$ cat config.mk
export PLATFORM = ihp-sg13g2
export DESIGN_NAME = seq_binary_to_bcd
export DESIGN_NICKNAME = d
export VERILOG_FILES = /design/src/rtl/seq_binary_to_bcd.sv
export SDC_FILE = /design/constraint.sdc
export NUM_CORES = 1
export LEC_CHECK = 0
export BUFFER_PORTS_ARGS = -buffer_cell sg13g2_buf_2
export CAP_MARGIN = 40
export CORE_MARGIN = 25
export CORE_UTILIZATION = 53
export CTS_BUF_LIST = sg13g2_buf_4 sg13g2_buf_8
export DETAILED_ROUTE_END_ITERATION = 8
export PLACE_DENSITY = 0.78
export SLEW_MARGIN = 20
export SYNTH_ARGS = -nofsm -noshare
export SYNTH_HDL_FRONTEND = slang
export SYNTH_SLANG_ARGS = --single-unit
export TNS_END_PERCENT = 10
$ cat constraint.sdc
create_clock -name clk -period 1.1 [get_ports clk]
set_input_delay 0.165 -clock clk [delete_from_list [all_inputs] [get_ports clk]]
set_output_delay 0.165 -clock clk [all_outputs]
set_load 0.01 [all_outputs]
$ cat src/rtl/seq_binary_to_bcd.sv
// seq_binary_to_bcd: iterative shift-and-add-3 binary-to-BCD converter with start/done handshake.
// Optional BCD_BLANK_EN adds the registered leading-zero blanking output digit_blank.
module seq_binary_to_bcd #(
    parameter int BIN_WIDTH = 8,
    parameter int DIGITS    = 3
) (
    input  logic                  clk,
    input  logic                  reset,
    input  logic                  start,
    input  logic [BIN_WIDTH-1:0]  binary,
    output logic                  busy,
    output logic                  done,
    output logic [4*DIGITS-1:0]   bcd,
    output logic                  overflow
`ifdef BCD_BLANK_EN
    ,
    output logic [DIGITS-1:0]     digit_blank
`endif
);
    localparam int CW = $clog2(BIN_WIDTH + 1);
    localparam int BW = 4 * DIGITS;
    typedef enum logic {IDLE, SHIFT} state_t;
    state_t               state;
    logic [BIN_WIDTH-1:0] shift;
    logic [BW-1:0]        digits, adj, digits_next;
    logic [CW-1:0]        count;
    logic                 ovf, ovf_next;
    always_comb begin
        adj = digits;
        for (int k = 0; k < DIGITS; k++)
            adj[4*k +: 4] = digits[4*k +: 4] >= 4'd5 ? digits[4*k +: 4] + 4'd3 : digits[4*k +: 4];
    end
    // The bit leaving the top digit means the value no longer fits; it stays sticky.
    assign digits_next = {adj[BW-2:0], shift[BIN_WIDTH-1]};
    assign ovf_next    = ovf | adj[BW-1];
    assign busy        = state == SHIFT;
`ifdef BCD_BLANK_EN
    localparam logic [DIGITS-1:0] BLANK_RST = {DIGITS{1'b1}} << 1;
    logic [DIGITS-1:0] blank_next;
    logic              zero_above;
    always_comb begin
        blank_next = '0;
        zero_above = 1'b1;
        for (int k = DIGITS - 1; k >= 1; k--) begin
            zero_above    = zero_above & (digits_next[4*k +: 4] == 4'd0);
            blank_next[k] = zero_above & ~ovf_next;
        end
    end
`endif
    always_ff @(posedge clk or posedge reset) begin
        if (reset) begin
            state    <= IDLE;
            shift    <= '0;
            digits   <= '0;
            count    <= '0;
            ovf      <= 1'b0;
            done     <= 1'b0;
            bcd      <= '0;
            overflow <= 1'b0;
`ifdef BCD_BLANK_EN
            digit_blank <= BLANK_RST;
`endif
        end else begin
            done <= 1'b0;
            if (state == IDLE) begin
                if (start) begin
                    shift  <= binary;
                    digits <= '0;
                    ovf    <= 1'b0;
                    count  <= CW'(BIN_WIDTH);
                    state  <= SHIFT;
                end
            end else begin
                shift  <= shift << 1;
                digits <= digits_next;
                ovf    <= ovf_next;
                count  <= count - CW'(1);
                if (count == CW'(1)) begin
                    bcd      <= ovf_next ? {DIGITS{4'h9}} : digits_next;
                    overflow <= ovf_next;
                    done     <= 1'b1;
                    state    <= IDLE;
`ifdef BCD_BLANK_EN
                    digit_blank <= blank_next;
`endif
                end
            end
        end
    end
endmodule

After elaboration in Yosys (flattened, before gate mapping)
Cells that the tools add are included.
W data, S select, Z words.
{ "totals": {"regBits": 40, "inputBits": 11, "output_inout_bits": 15, "elab_cells": 36} }
{ "op_classes": {"n_addsub": 4, "magnitude_cmp": 3, "eq_ne": 1, "muxes": 17, "n_bitwise": 1, "reduce_logical": 2} }
{ "op_table": {"columns": ["operator", "n"], "rows": [
  ["$mux W12", 3],
  ["$mux W4", 5],
  ["$mux W8", 2],
  ["$add A4 B2 Y4 const B", 3],
  ["$ge A4 B3 Y1 const B", 3],
  ["$mux W1", 7],
  ["$eq A4 B1 Y1 const B", 1],
  ["$sub A4 B1 Y4 const B", 1],
  ["$reduce_and A2 Y1", 1],
  ["$reduce_bool A2 Y1", 1],
  ["$or A1 B1 Y1", 1]
]} }

Longest topological paths before layout
Gate-level depths: netlist (run 1).
{ "depth": {"word_depth": 4, "mapped_depth": 6, "mapped_depth_nobuf": 5} }

Least setup slack after synthesis (run 1)
No wires, ideal clock.
{ "synth_path": {"kind": "register -> register", "startpoint": "register state (netlist: busy)", "endpoint": "register bcd[9]", "setup_ps": 119, "arrival_ps": 731, "t_required_ps": 981, "path_slack_ps": 250, "stages_incl_launch_ff": 6, "n_path_buf": 2, "period_less_slack_ps": 850, "cell_sequence": "dfrbpq_1 -> nor2b_2 -> nand3_1 -> buf_4 -> buf_4 -> a21o_1"} }
{ "synth_between": {"elab_chain_cells": 1} }
{ "synth_lines": {"columns": ["item", "line", "rtl"], "rows": [
  ["start: declaration", "23", "state_t state;"],
  ["start signal: assignment", "52", "state <= IDLE;"],
  ["start signal: assignment", "71", "state <= SHIFT;"],
  ["start signal: assignment", "82", "state <= IDLE;"],
  ["$reduce_and A2 Y1 (no source line)", null, null],
  ["end signal: assignment", "79", "bcd <= ovf_next ? {DIGITS{4'h9}} : digits_next;"],
  ["end: declaration", "13", "output logic [4*DIGITS-1:0] bcd,"]
]} }
Every way passes these cells.
A chain may end at the register's enable or synchronous reset.

Worst setup path after layout (run 1)
{ "layout_path": {"startpoint": "register state (netlist: busy)", "endpoint": "register bcd[4]"} }
The elaborated chain is that of the path after synthesis.

==> reports/results.ini, run 1 <==
[outcome]
outcome=completed

[sta]
maxSlewHeadroom=0.878
postLayoutSetupSlackWorst_ns=0.102
worst_hold_slack_ns=0.104
finalSetupViolCount=0
rsz0062_at_grt=no
finalWorstPathRequiredPeriod_ns=0.998
fmax_mhz=1000
min_period_over_period=0.907
setup_total_negative_slack_ns=0
final_hold_viol_count=0
skew_ns=0.00532
finalMaxSlewViolations=0
tightestPinTransition_ns=0.307
drv_fanout=0

[clocking]
cts-htree-levels=3
cts.sink_count=40
clock_latency_ns=0.23
numCtsBuffers=9
cts_tree=built
clk_pin_slew_worst_paths_ns=0.04
cts_hold_buffers=0
cts_post_setup_buffers_inserted=0
postCtsResizedCells=0
clockRootBuffer=sg13g2_buf_4
cts_buffer_depth=2

[floorplan]
die-height_um=131
initial_core_util=0.546
nWellTaps=0
die_w_um=131
num_rows=21
pin_count=26
die_footprint_um2=17200
core-area_um2=6400

[route]
drt-total-wl_um=5380
metal4_wirelength_um=72
first_drt_pass_iteration_count=4
route.layer.metal2.wl_um=2740
drcViolationCount=0
first_iter_violations=59
wl_per_cell_um=21.1
viasPerCell=5.73
antenna_left=0
dr.max_layer_used=Metal4
route.vias.total=1461
metal3WireLength_um=2570

[run]
drv_cap=0

[placement]
io_buffer_count=25
pre_cts_ws_ns=0.0729
place.detailed.instances=246
dp.final_hpwl_um=4180
place.gp.congestion=0.493

[worst_setup_path]
reg2reg_setup_slack_ns=0.10
worstSetupEndpoint=bcd[4]$_DFFE_PP0P_
timing.setup.critical_path_class=flip-flop to flip-flop
worst-path-max-fanout=8
crit_start=busy$_DFF_PP0_
cp_data_required_time_ns=1.21
timing.reg2reg.worst_path_depth=6
timing.rr.start=busy$_DFF_PP0_
startpoint_type=flip-flop
critical_path_arrival_ns=1.10
r2r_endpoint=bcd[4]$_DFFE_PP0P_
critical_path.endpoint_type=flip-flop

[final_layout]
layout.filler_cells=334
final_nets=268
number_of_antenna_repair_diodes=0
area_taken_by_multi_input_logic_gates_um2=1340
drive_above_1_share=0.184
syn_to_final_growth_pct=12.4
sequential_standard_cell_area_um2=1960
final_cell_count_no_fill=255

[power_and_ir_drop]
powerDensity_nw_per_um2=1270
ir_drop_mv=10.8
p_leak_nw=175

[worst_hold_path]
hp-class=input pin to flip-flop

[yosys]
postSynthCellCount=211
synth-main-ff-cell=sg13g2_dfrbpq_1
post_synth.cell_area_avg_um2=16.6
synthesis.area_um2=3500
syn-num-nets=222
synth.yosys.seq_area_share=0.560
synthesis_warning_total=1
synth_top_area_frac=0.560
ys_ff_latch=40
synthMostInstantiatedCell=sg13g2_dfrbpq_1
post_synth_most_frequent_cells=sg13g2_dfrbpq_1, sg13g2_o21ai_1, sg13g2_nand2_1, sg13g2_nor2_1, sg13g2_a21oi_1
synth_cell_types=27
synth_top_cell_by_area=sg13g2_dfrbpq_1
synth_top_cells_by_area=sg13g2_dfrbpq_1, sg13g2_o21ai_1, sg13g2_nand2_1

[grt]
antenna_violations_before_repair=0
global_route_wire_length_before_repair_um=8960
total_global_route_track_usage=0.0463
global_route.overflow_total=0
first_global_vias=1530
grt_start_max_net_pins=9

[state kept, by name (all words and copies together) (netlist names)]
name and flops:
count 4, digits 12, done 1, bcd 12, shift 8, overflow 1
ovf 1, busy 1
[worst min path at each step]
| stage | cells after the start | end | from | slack, ns |
|---|---|---|---|---|
| after global placement | 2 | bcd[1]$_DFFE_PP0P_ | bcd[1]$_DFFE_PP0P_ | 0.27 |
| after detailed placement | 2 | bcd[1]$_DFFE_PP0P_ | bcd[1]$_DFFE_PP0P_ | 0.28 |
| after CTS | 3 | shift[0]$_DFFE_PP0P_ | binary[0] | 0.1 |
| after global routing | 3 | shift[0]$_DFFE_PP0P_ | binary[0] | 0.09 |
| final | 3 | shift[0]$_DFFE_PP0P_ | binary[0] | 0.10 |
| after floorplan | 2 | shift[5]$_DFFE_PP0P_ | shift[4]$_DFFE_PP0P_ | 0.26 |
[cell usage in the layout, fill, tap and decap left out]
cell / synthesis / routed
sg13g2_mux2_1: 2 / 2
sg13g2_mux2_2: 1 / 1
sg13g2_nor2b_2: 1 / 1
sg13g2_nand3b_1: 1 / 1
sg13g2_xnor2_1: 2 / 2
sg13g2_buf_1: 2 / 12
sg13g2_a22oi_1: 11 / 11
sg13g2_nand2b_1: 3 / 3
sg13g2_a21o_1: 4 / 4
sg13g2_buf_8: 0 / 1
sg13g2_a21oi_1: 16 / 16
sg13g2_nand2_1: 21 / 21
sg13g2_nor4_2: 1 / 1
sg13g2_nor2_1: 19 / 19
sg13g2_nor2b_1: 4 / 4
sg13g2_inv_2: 2 / 2
sg13g2_buf_2: 4 / 30
sg13g2_inv_1: 15 / 15
sg13g2_buf_4: 2 / 9
sg13g2_nand2_2: 1 / 1
sg13g2_o21ai_1: 27 / 27
sg13g2_inv_8: 1 / 1
sg13g2_a221oi_1: 1 / 1
sg13g2_and2_1: 9 / 9
sg13g2_nor3_1: 5 / 5
sg13g2_dfrbpq_1: 40 / 40
sg13g2_nand3_1: 11 / 11
sg13g2_or2_1: 5 / 5
[metal layers]
| layer | vias up | global-route usage |
|---|---|---|
| Metal5 | - | 0 |
| Metal4 | 0 | 0 |
| Metal3 | 16 | 0.0775 |
| Metal2 | 613 | 0.111 |
| Metal1 | 832 | - |
[cells by family (layout without fill, tap and decap cells)]
| logic type | Yosys count | after routing | synth area share |
|---|---|---|---|
| buffers and inverters | 26 | 70 | 0.0555 |
| flip-flops | 40 | 40 | 0.560 |
| XOR/XNOR | 2 | 2 | 0.00830 |
| multiplexers | 3 | 3 | 0.0161 |
| AND/OR/NAND/NOR | 81 | 81 | 0.196 |
| AO/OA/AOI/OAI | 59 | 59 | 0.164 |
[cell type report]
class,instances,share of cell area
flip-flops and latches,40,0.498
multi-input cells,145,0.342
repair buffers,43,0.0974
clock buffers,9,0.0332
inverters,18,0.0291
[power by group]
group / switching, mW / internal, mW
Clock: 0.296 / 0.299
Combinational: 0.731 / 0.615
Sequential: 0.303 / 2.73
Total: 1.33 / 3.65
[worst max-delay path, stage by stage (launching register included)]
cell and delay (ns):
sg13g2_dfrbpq_1 0.22, sg13g2_nor2b_2 0.13, sg13g2_nand3_1 0.13, sg13g2_buf_2 0.14, sg13g2_buf_2 0.12, sg13g2_nor2_1 0.07
sg13g2_a22oi_1 0.06
[metrics by stage]
step           instance area (µm²)  power, mW  utilization
2_1_floorplan                 3500       3.98            -
3_3_place_gp                  3800       4.37        0.593
3_5_place_dp                  3800       4.41        0.593
4_1_cts                       3930       5.01        0.613
5_1_grt                       3930       5.29        0.614
6_report                      3930       4.98        0.614
(Power assumes the default switching activity.)
==> run 2, diff against run 1 <==
--- a/config.mk
+++ b/config.mk
@@ -11,6 +11,7 @@
 export CORE_UTILIZATION = 53
 export CTS_BUF_LIST = sg13g2_buf_4 sg13g2_buf_8
 export DETAILED_ROUTE_END_ITERATION = 8
+export MAX_ROUTING_LAYER = Metal4
 export PLACE_DENSITY = 0.78
 export SLEW_MARGIN = 20
 export SYNTH_ARGS = -nofsm -noshare
==> run 2 against run 1 <==
Compared with the run above:
- clock-buffer cell count unchanged
- clock skew is 0.0012 ns higher
- sequential share of layout area is the same
- register-to-register slack hardly changed
- via count is 0.89% higher
- first-iteration DRC count is 5.1% lower
- maximum frequency fell by 0.93%
==> reports/results.ini, run 2 (same netlist as run 1, synthesis figures left out) <==
[outcome]
outcome=completed  ; unchanged

[final_layout]
final_nets=268  ; unchanged
area_taken_by_multi_input_logic_gates_um2=1340  ; unchanged
syn_to_final_growth_pct=12.4  ; unchanged
layout.filler_cells=334  ; unchanged
number_of_antenna_repair_diodes=0  ; unchanged
largest_registers=bcd (12), digits (12), shift (8)  ; unchanged
most_common_cell_after_layout_fill_and_taps_aside=sg13g2_dfrbpq_1  ; unchanged
sequential_standard_cell_area_um2=1960  ; unchanged
final_cell_mix=sg13g2_dfrbpq_1, sg13g2_buf_2, sg13g2_o21ai_1  ; unchanged
drive_above_1_share=0.184  ; unchanged

[clocking]
cts_post_setup_buffers_inserted=0  ; unchanged
cts_hold_buffers=0  ; unchanged
clk_pin_slew_worst_paths_ns=0.04  ; about the same
cts_buffer_depth=2  ; unchanged
clockRootBuffer=sg13g2_buf_4  ; unchanged
cts-htree-levels=3  ; unchanged
cts_tree=built  ; unchanged
numCtsBuffers=9  ; unchanged
clock_latency_ns=0.23  ; about the same
cts.sink_count=40  ; unchanged

[power_and_ir_drop]
p_leak_nw=175  ; unchanged
ir_drop_mv=11.0  ; was 10.8 mV
powerDensity_nw_per_um2=1270  ; about the same
total_power_mw=4.98  ; about the same

[sta]
postLayoutSetupSlackWorst_ns=0.0928  ; was 0.102 ns
setup_total_negative_slack_ns=0  ; unchanged
maxSlewHeadroom=0.875  ; was 0.878
min_period_over_period=0.916  ; was 0.907
finalMaxSlewViolations=0  ; unchanged
finalSetupViolCount=0  ; unchanged
rsz0062_at_grt=no  ; unchanged
drv_fanout=0  ; unchanged
final_hold_viol_count=0  ; unchanged
fmax_mhz=993  ; was 1000 MHz
finalWorstPathRequiredPeriod_ns=1.01  ; was 0.998 ns
skew_ns=0.00650  ; was 0.00532 ns
tightestPinTransition_ns=0.312  ; was 0.307 ns

[grt]
globalRoutemetal2Util=0.111  ; about the same
first_global_vias=1538  ; was 1530
global_route_wire_length_before_repair_um=8940  ; was 8960 µm
grtUsagemetal3=0.0777  ; was 0.0775
globalRoute.busiestLayer=Metal2  ; unchanged
grt_start_max_net_pins=9  ; unchanged
antenna_violations_before_repair=0  ; unchanged
total_global_route_track_usage=0.0642  ; was 0.0463
global_route.overflow_total=0  ; unchanged
metal4_usage=0  ; unchanged

[worst_setup_path]
worst-path-max-fanout=8  ; unchanged
timing.setup.critical_path_class=flip-flop to flip-flop  ; unchanged
critical-path-top-delay-family=simple AND/OR/NAND/NOR gates  ; unchanged
critical_path.endpoint_type=flip-flop  ; unchanged
crit_path_cell_trace=nor2b_2, nand3_1, buf_2, buf_2, nor2_1, a22oi_1  ; unchanged
slowest_delay_ns=0.22  ; about the same
critical_path_arrival_ns=1.11  ; was 1.10 ns
cp_data_required_time_ns=1.20  ; was 1.21 ns
critical_path.n_buffers_inverters=2  ; unchanged
startpoint_type=flip-flop  ; unchanged
cell_with_the_largest_stage_delay_on_the_worst_path=sg13g2_dfrbpq_1  ; unchanged
crit_path_frequent_cell=sg13g2_buf_2  ; unchanged

[route]
route.vias.total=1474  ; was 1461
drt-total-wl_um=5380  ; unchanged
antenna_left=0  ; unchanged
viasPerCell=5.78  ; was 5.73
wl_per_cell_um=21.1  ; unchanged
first_drt_pass_iteration_count=4  ; unchanged
first_iter_violations=56  ; was 59
drcViolationCount=0  ; unchanged

[placement]
place.gp.congestion=0.607  ; was 0.493
pre_cts_ws_ns=0.0729  ; unchanged
dp.final_hpwl_um=4180  ; unchanged
io_buffer_count=25  ; unchanged

[floorplan]
die_footprint_um2=17200  ; unchanged
nWellTaps=0  ; unchanged
pin_count=26  ; unchanged
num_rows=21  ; unchanged
die_w_um=131  ; unchanged
die-height_um=131  ; unchanged
core-area_um2=6400  ; unchanged
initial_core_util=0.546  ; unchanged

[run]
drv_cap=0  ; unchanged

[worst_hold_path]
hp-class=input pin to flip-flop  ; unchanged

[run 2: cell counts in the layout (fill, tap and decap cells not counted)]
No cell type changed its count.
[run 2: report_power, final]
part	internal (mW)	total, mW	switching (mW)
Combinational	0.615	1.35	0.735
Clock	0.299	0.597	0.298
Sequential	2.73	3.04	0.303
Total	3.65	4.98	1.33
[run 2: metal layers]
metal,routed length (µm),part of all wire,vias to the layer above
Metal2,2750,0.51,624
Metal3,2560,0.48,18
Metal1,-,-,832
Metal5,0,0,-
Metal4,69,0.013,0
[run 2: layout make-up]
cell class                      count  share of cell area
Multi-Input combinational cell    145               0.342
Sequential cell                    40               0.498
Clock buffer                        9              0.0332
Timing Repair Buffer               43              0.0974
Inverter                           18              0.0291
[run 2: path summary, 6_finish.rpt]
| kind | from | endpoint | slack, ns | cells past startpoint |
|---|---|---|---|---|
| max | busy$_DFF_PP0_ | bcd[4]$_DFFE_PP0P_ | 0.09 | 6 |
| min | binary[0] | shift[0]$_DFFE_PP0P_ | 0.10 | 3 |
| min in group asynchronous | reset | count[1]$_DFFE_PP0P_ | 0.20 | 2 |
| max in group asynchronous | reset | bcd[11]$_DFFE_PP0P_ | 0.54 | 4 |
| max reg2reg | busy$_DFF_PP0_ | bcd[4]$_DFFE_PP0P_ | 0.09 | 6 |
| min reg2reg | bcd[1]$_DFFE_PP0P_ | bcd[1]$_DFFE_PP0P_ | 0.28 | 2 |
[run 2: timing repair]
item,in CTS,in global routing
hold endpoints to repair,0,0
resized for setup,0,3
setup endpoints to repair,0,4
[run 2: through the flow]
| stage | hold slack, ns | instances | util | cell area [µm²] |
|---|---|---|---|---|
| final | 0.103 | 255 | 0.614 | 3930 |
| after global routing | 0.0925 | 255 | 0.614 | 3930 |
| after CTS | 0.0990 | 255 | 0.613 | 3930 |
| after detailed placement | 0.276 | 246 | 0.593 | 3800 |
| after global placement | 0.272 | 246 | 0.593 | 3800 |
| after floorplan | 0.263 | 211 | - | 3500 |
[run 2: worst register-to-register path: stages (launching register included)]
cell,delay (ns)
sg13g2_dfrbpq_1,0.22
sg13g2_nor2b_2,0.13
sg13g2_nand3_1,0.14
sg13g2_buf_2,0.15
sg13g2_buf_2,0.12
sg13g2_nor2_1,0.07
sg13g2_a22oi_1,0.06
==> run 3, diff against run 2 <==
--- a/config.mk
+++ b/config.mk
@@ -5,14 +5,15 @@
 export SDC_FILE = /design/constraint.sdc
 export NUM_CORES = 1
 export LEC_CHECK = 0
+export ABC_AREA = 1
 export BUFFER_PORTS_ARGS = -buffer_cell sg13g2_buf_2
 export CAP_MARGIN = 40
 export CORE_MARGIN = 25
-export CORE_UTILIZATION = 53
+export CORE_UTILIZATION = 52
 export CTS_BUF_LIST = sg13g2_buf_4 sg13g2_buf_8
 export DETAILED_ROUTE_END_ITERATION = 8
 export MAX_ROUTING_LAYER = Metal4
-export PLACE_DENSITY = 0.78
+export PLACE_DENSITY = 0.77
 export SLEW_MARGIN = 20
 export SYNTH_ARGS = -nofsm -noshare
 export SYNTH_HDL_FRONTEND = slang
==> run 3 against run 2 <==
Compared with the run above:
- non-clock buffer count unchanged
- critical path type unchanged
- highest routed layer unchanged
- critical endpoint is now bcd[10]$_DFFE_PP0P_
- sequential share of layout area is 1.5 points higher
- clock power barely moved
- die area fell by 0.84%
- wire length increased by 1.4%
- design area decreased by 3.0%
- sequential cell count is the same
- register-to-register slack barely moved
==> reports/results.ini, run 3 <==
[power_and_ir_drop]
ir_drop_mv=11.0  ; about the same
p_leak_nw=160  ; was 175 nW
powerDensity_nw_per_um2=1370  ; was 1270 nW/µm²

[worst_setup_path]
timing.setup.critical_path_class=flip-flop to flip-flop  ; unchanged
startpoint_type=flip-flop  ; unchanged
critical_path_arrival_ns=1.10  ; was 1.11 ns
critical_path.endpoint_type=flip-flop  ; unchanged
worst-path-max-fanout=8  ; unchanged
cp_data_required_time_ns=1.20  ; about the same

[placement]
dp.final_hpwl_um=4290  ; was 4180 µm
place_area_um2=3670  ; was 3800 µm²
place.detailed.instances=249  ; was 246
place.gp.congestion=0.569  ; was 0.607
io_buffer_count=25  ; unchanged

[clocking]
cts_hold_buffers=0  ; unchanged
cts.sink_count=40  ; unchanged
clock_latency_ns=0.22  ; was 0.23 ns
cts_tree=built  ; unchanged
cts-htree-levels=3  ; unchanged
cts_buffer_depth=2  ; unchanged
clockRootBuffer=sg13g2_buf_4  ; unchanged
clk_pin_slew_worst_paths_ns=0.04  ; about the same
numCtsBuffers=9  ; unchanged

[floorplan]
initial_core_util=0.559  ; was 0.546
nWellTaps=0  ; unchanged
pin_count=26  ; unchanged
die_footprint_um2=17100  ; was 17200 µm²
core-area_um2=6060  ; was 6400 µm²
num_rows=20  ; was 21
die_w_um=131  ; about the same
die-height_um=131  ; about the same

[sta]
maxSlewHeadroom=0.917  ; was 0.875
finalWorstPathRequiredPeriod_ns=1.00  ; was 1.01 ns
min_period_over_period=0.910  ; was 0.916
finalSetupViolCount=0  ; unchanged
finalMaxSlewViolations=0  ; unchanged
setup_total_negative_slack_ns=0  ; unchanged
rsz0062_at_grt=no  ; unchanged
fmax_mhz=999  ; was 993 MHz
drv_fanout=0  ; unchanged
final_hold_viol_count=0  ; unchanged
skew_ns=0.00638  ; was 0.00650 ns
tightestPinTransition_ns=0.207  ; was 0.312 ns

[final_layout]
final_cell_count_no_fill=258  ; was 255
fraction_of_the_core_area_covered_by_cells_at_the_end_of_the_flow=0.629  ; was 0.614
number_of_antenna_repair_diodes=0  ; unchanged
syn_to_final_growth_pct=12.6  ; was 12.4%
postLayoutCellArea_um2=3810  ; was 3930 µm²
largest_registers=bcd (12), digits (12), shift (8)  ; unchanged
final_nets=271  ; was 268
layout.filler_cells=319  ; was 334
most_common_cell_after_layout_fill_and_taps_aside=sg13g2_nand2_1  ; was sg13g2_dfrbpq_1
drive_above_1_share=0.202  ; was 0.184
final_cell_mix=sg13g2_nand2_1, sg13g2_dfrbpq_1, sg13g2_buf_2  ; was sg13g2_dfrbpq_1, sg13g2_buf_2, sg13g2_o21ai_1

[yosys]
synth_top_cell_by_area=sg13g2_dfrbpq_1  ; unchanged
post_synth_most_frequent_cells=sg13g2_nand2_1, sg13g2_dfrbpq_1, sg13g2_inv_1, sg13g2_o21ai_1, sg13g2_nor2_1  ; was sg13g2_dfrbpq_1, sg13g2_o21ai_1, sg13g2_nand2_1, sg13g2_nor2_1, sg13g2_a21oi_1
synthMostInstantiatedCell=sg13g2_nand2_1  ; was sg13g2_dfrbpq_1
synth_cell_types=22  ; was 27
post_synth.cell_area_avg_um2=16.0  ; was 16.6 µm²
synth_top_area_frac=0.579  ; was 0.560
ys_ff_latch=40  ; unchanged
synthesis.area_um2=3390  ; was 3500 µm²
postSynthCellCount=211  ; unchanged
synth.yosys.seq_area_share=0.579  ; was 0.560
syn-num-nets=222  ; unchanged
synth_top_cells_by_area=sg13g2_dfrbpq_1, sg13g2_nand2_1, sg13g2_o21ai_1  ; was sg13g2_dfrbpq_1, sg13g2_o21ai_1, sg13g2_nand2_1
synthesis_warning_total=1  ; unchanged
synth-main-ff-cell=sg13g2_dfrbpq_1  ; unchanged

[run]
drv_cap=0  ; unchanged

[grt]
global_route_wire_length_before_repair_um=9010  ; was 8940 µm
total_global_route_track_usage=0.0643  ; was 0.0642
antenna_violations_before_repair=0  ; unchanged
global_route.overflow_total=0  ; unchanged
grt_start_max_net_pins=9  ; unchanged
first_global_vias=1519  ; was 1538

[outcome]
outcome=completed  ; unchanged

[route]
drt-total-wl_um=5460  ; was 5380 µm
first_iter_violations=51  ; was 56
wl_per_cell_um=21.1  ; about the same
viasPerCell=5.53  ; was 5.78
drcViolationCount=0  ; unchanged
antenna_left=0  ; unchanged
first_drt_pass_iteration_count=4  ; unchanged
route.vias.total=1427  ; was 1474

[worst_hold_path]
hp-class=input pin to flip-flop  ; unchanged

==> run 3: cell types whose count changed in the layout (fill, tap and decap cells not counted), sizes merged, moves of 3 or more <==
| cell | delta |
|---|---|
| nand2 | +57 |
| o21ai | -10 |
| and2 | -9 |
| a22oi | -10 |
| a21oi | -6 |
| inv | +5 |
| nor2 | -4 |
| nor2b | -3 |
| or2 | -5 |
| mux2 | -3 |
| a21o | -3 |
==> run 3: timing repair <==
action | CTS | global route
setup buffers | 0 | 0
setup endpoints to repair | 1 | 7
pin swaps | 0 | 1
gates resized for setup | 1 | 4
==> run 3: final cells by class <==
class	count	area (µm²)	share of cell area
Inverter	23	138	0.0362
Timing Repair Buffer	43	392	0.103
Multi-Input combinational cell	143	1190	0.313
Clock buffer	9	131	0.0343
Sequential cell	40	1960	0.514
==> run 3: per-stage QoR <==
step	total power, mW	hold slack (ns)	setup WS, ns
6_report	5.21	0.118	0.0987
3_5_place_dp	4.65	0.283	0.0761
4_1_cts	5.25	0.107	0.0318
2_1_floorplan	4.18	0.264	0.0307
5_1_grt	5.57	0.103	0.00482
3_3_place_gp	4.62	0.280	0.106
==> run 3: logic make-up after synthesis <==
logic type	share of synthesized area
DFF	0.579
xor gates and xnor gates	0.0171
and+or+nand+nor	0.255
AOI/OAI and AO/OA	0.0793
buffers and inverters	0.0697
==> run 3: per-layer routing <==
| metal | share of wire | track usage | up-vias | wire, µm |
|---|---|---|---|---|
| Metal4 | 0.019 | 0.000787 | 0 | 103 |
| Metal1 | - | - | 791 | - |
| Metal5 | 0 | - | - | 0 |
| Metal2 | 0.55 | 0.115 | 615 | 2990 |
| Metal3 | 0.43 | 0.0743 | 21 | 2370 |
==> run 3: worst paths after layout <==
path	from	to	slack, ns	cells after the start
max in group asynchronous	reset	digits[10]$_DFFE_PP0P_	0.56	4
min reg2reg	overflow$_DFFE_PP0P_	overflow$_DFFE_PP0P_	0.29	2
max reg2reg	busy$_DFF_PP0_	bcd[10]$_DFFE_PP0P_	0.1	7
min in group asynchronous	reset	bcd[0]$_DFFE_PP0P_	0.23	2
max	busy$_DFF_PP0_	bcd[10]$_DFFE_PP0P_	0.1	7
min	binary[0]	shift[0]$_DFFE_PP0P_	0.12	3
==> run 3: where the power goes <==
group / switching (mW) / total [mW] / internal, mW
sequential: 0.241 / 3.09 / 2.85
combinational: 0.903 / 1.52 / 0.617
clock: 0.298 / 0.597 / 0.299
total: 1.44 / 5.21 / 3.77
==> run 3: worst max-delay path, stage by stage (launching register included) <==
cell	delay, ns
sg13g2_dfrbpq_1	0.24
sg13g2_inv_8	0.05
sg13g2_nor2_2	0.05
sg13g2_nand3b_1	0.17
sg13g2_nor3_2	0.14
sg13g2_buf_2	0.13
sg13g2_nand2_1	0.06
sg13g2_nand2_1	0.04
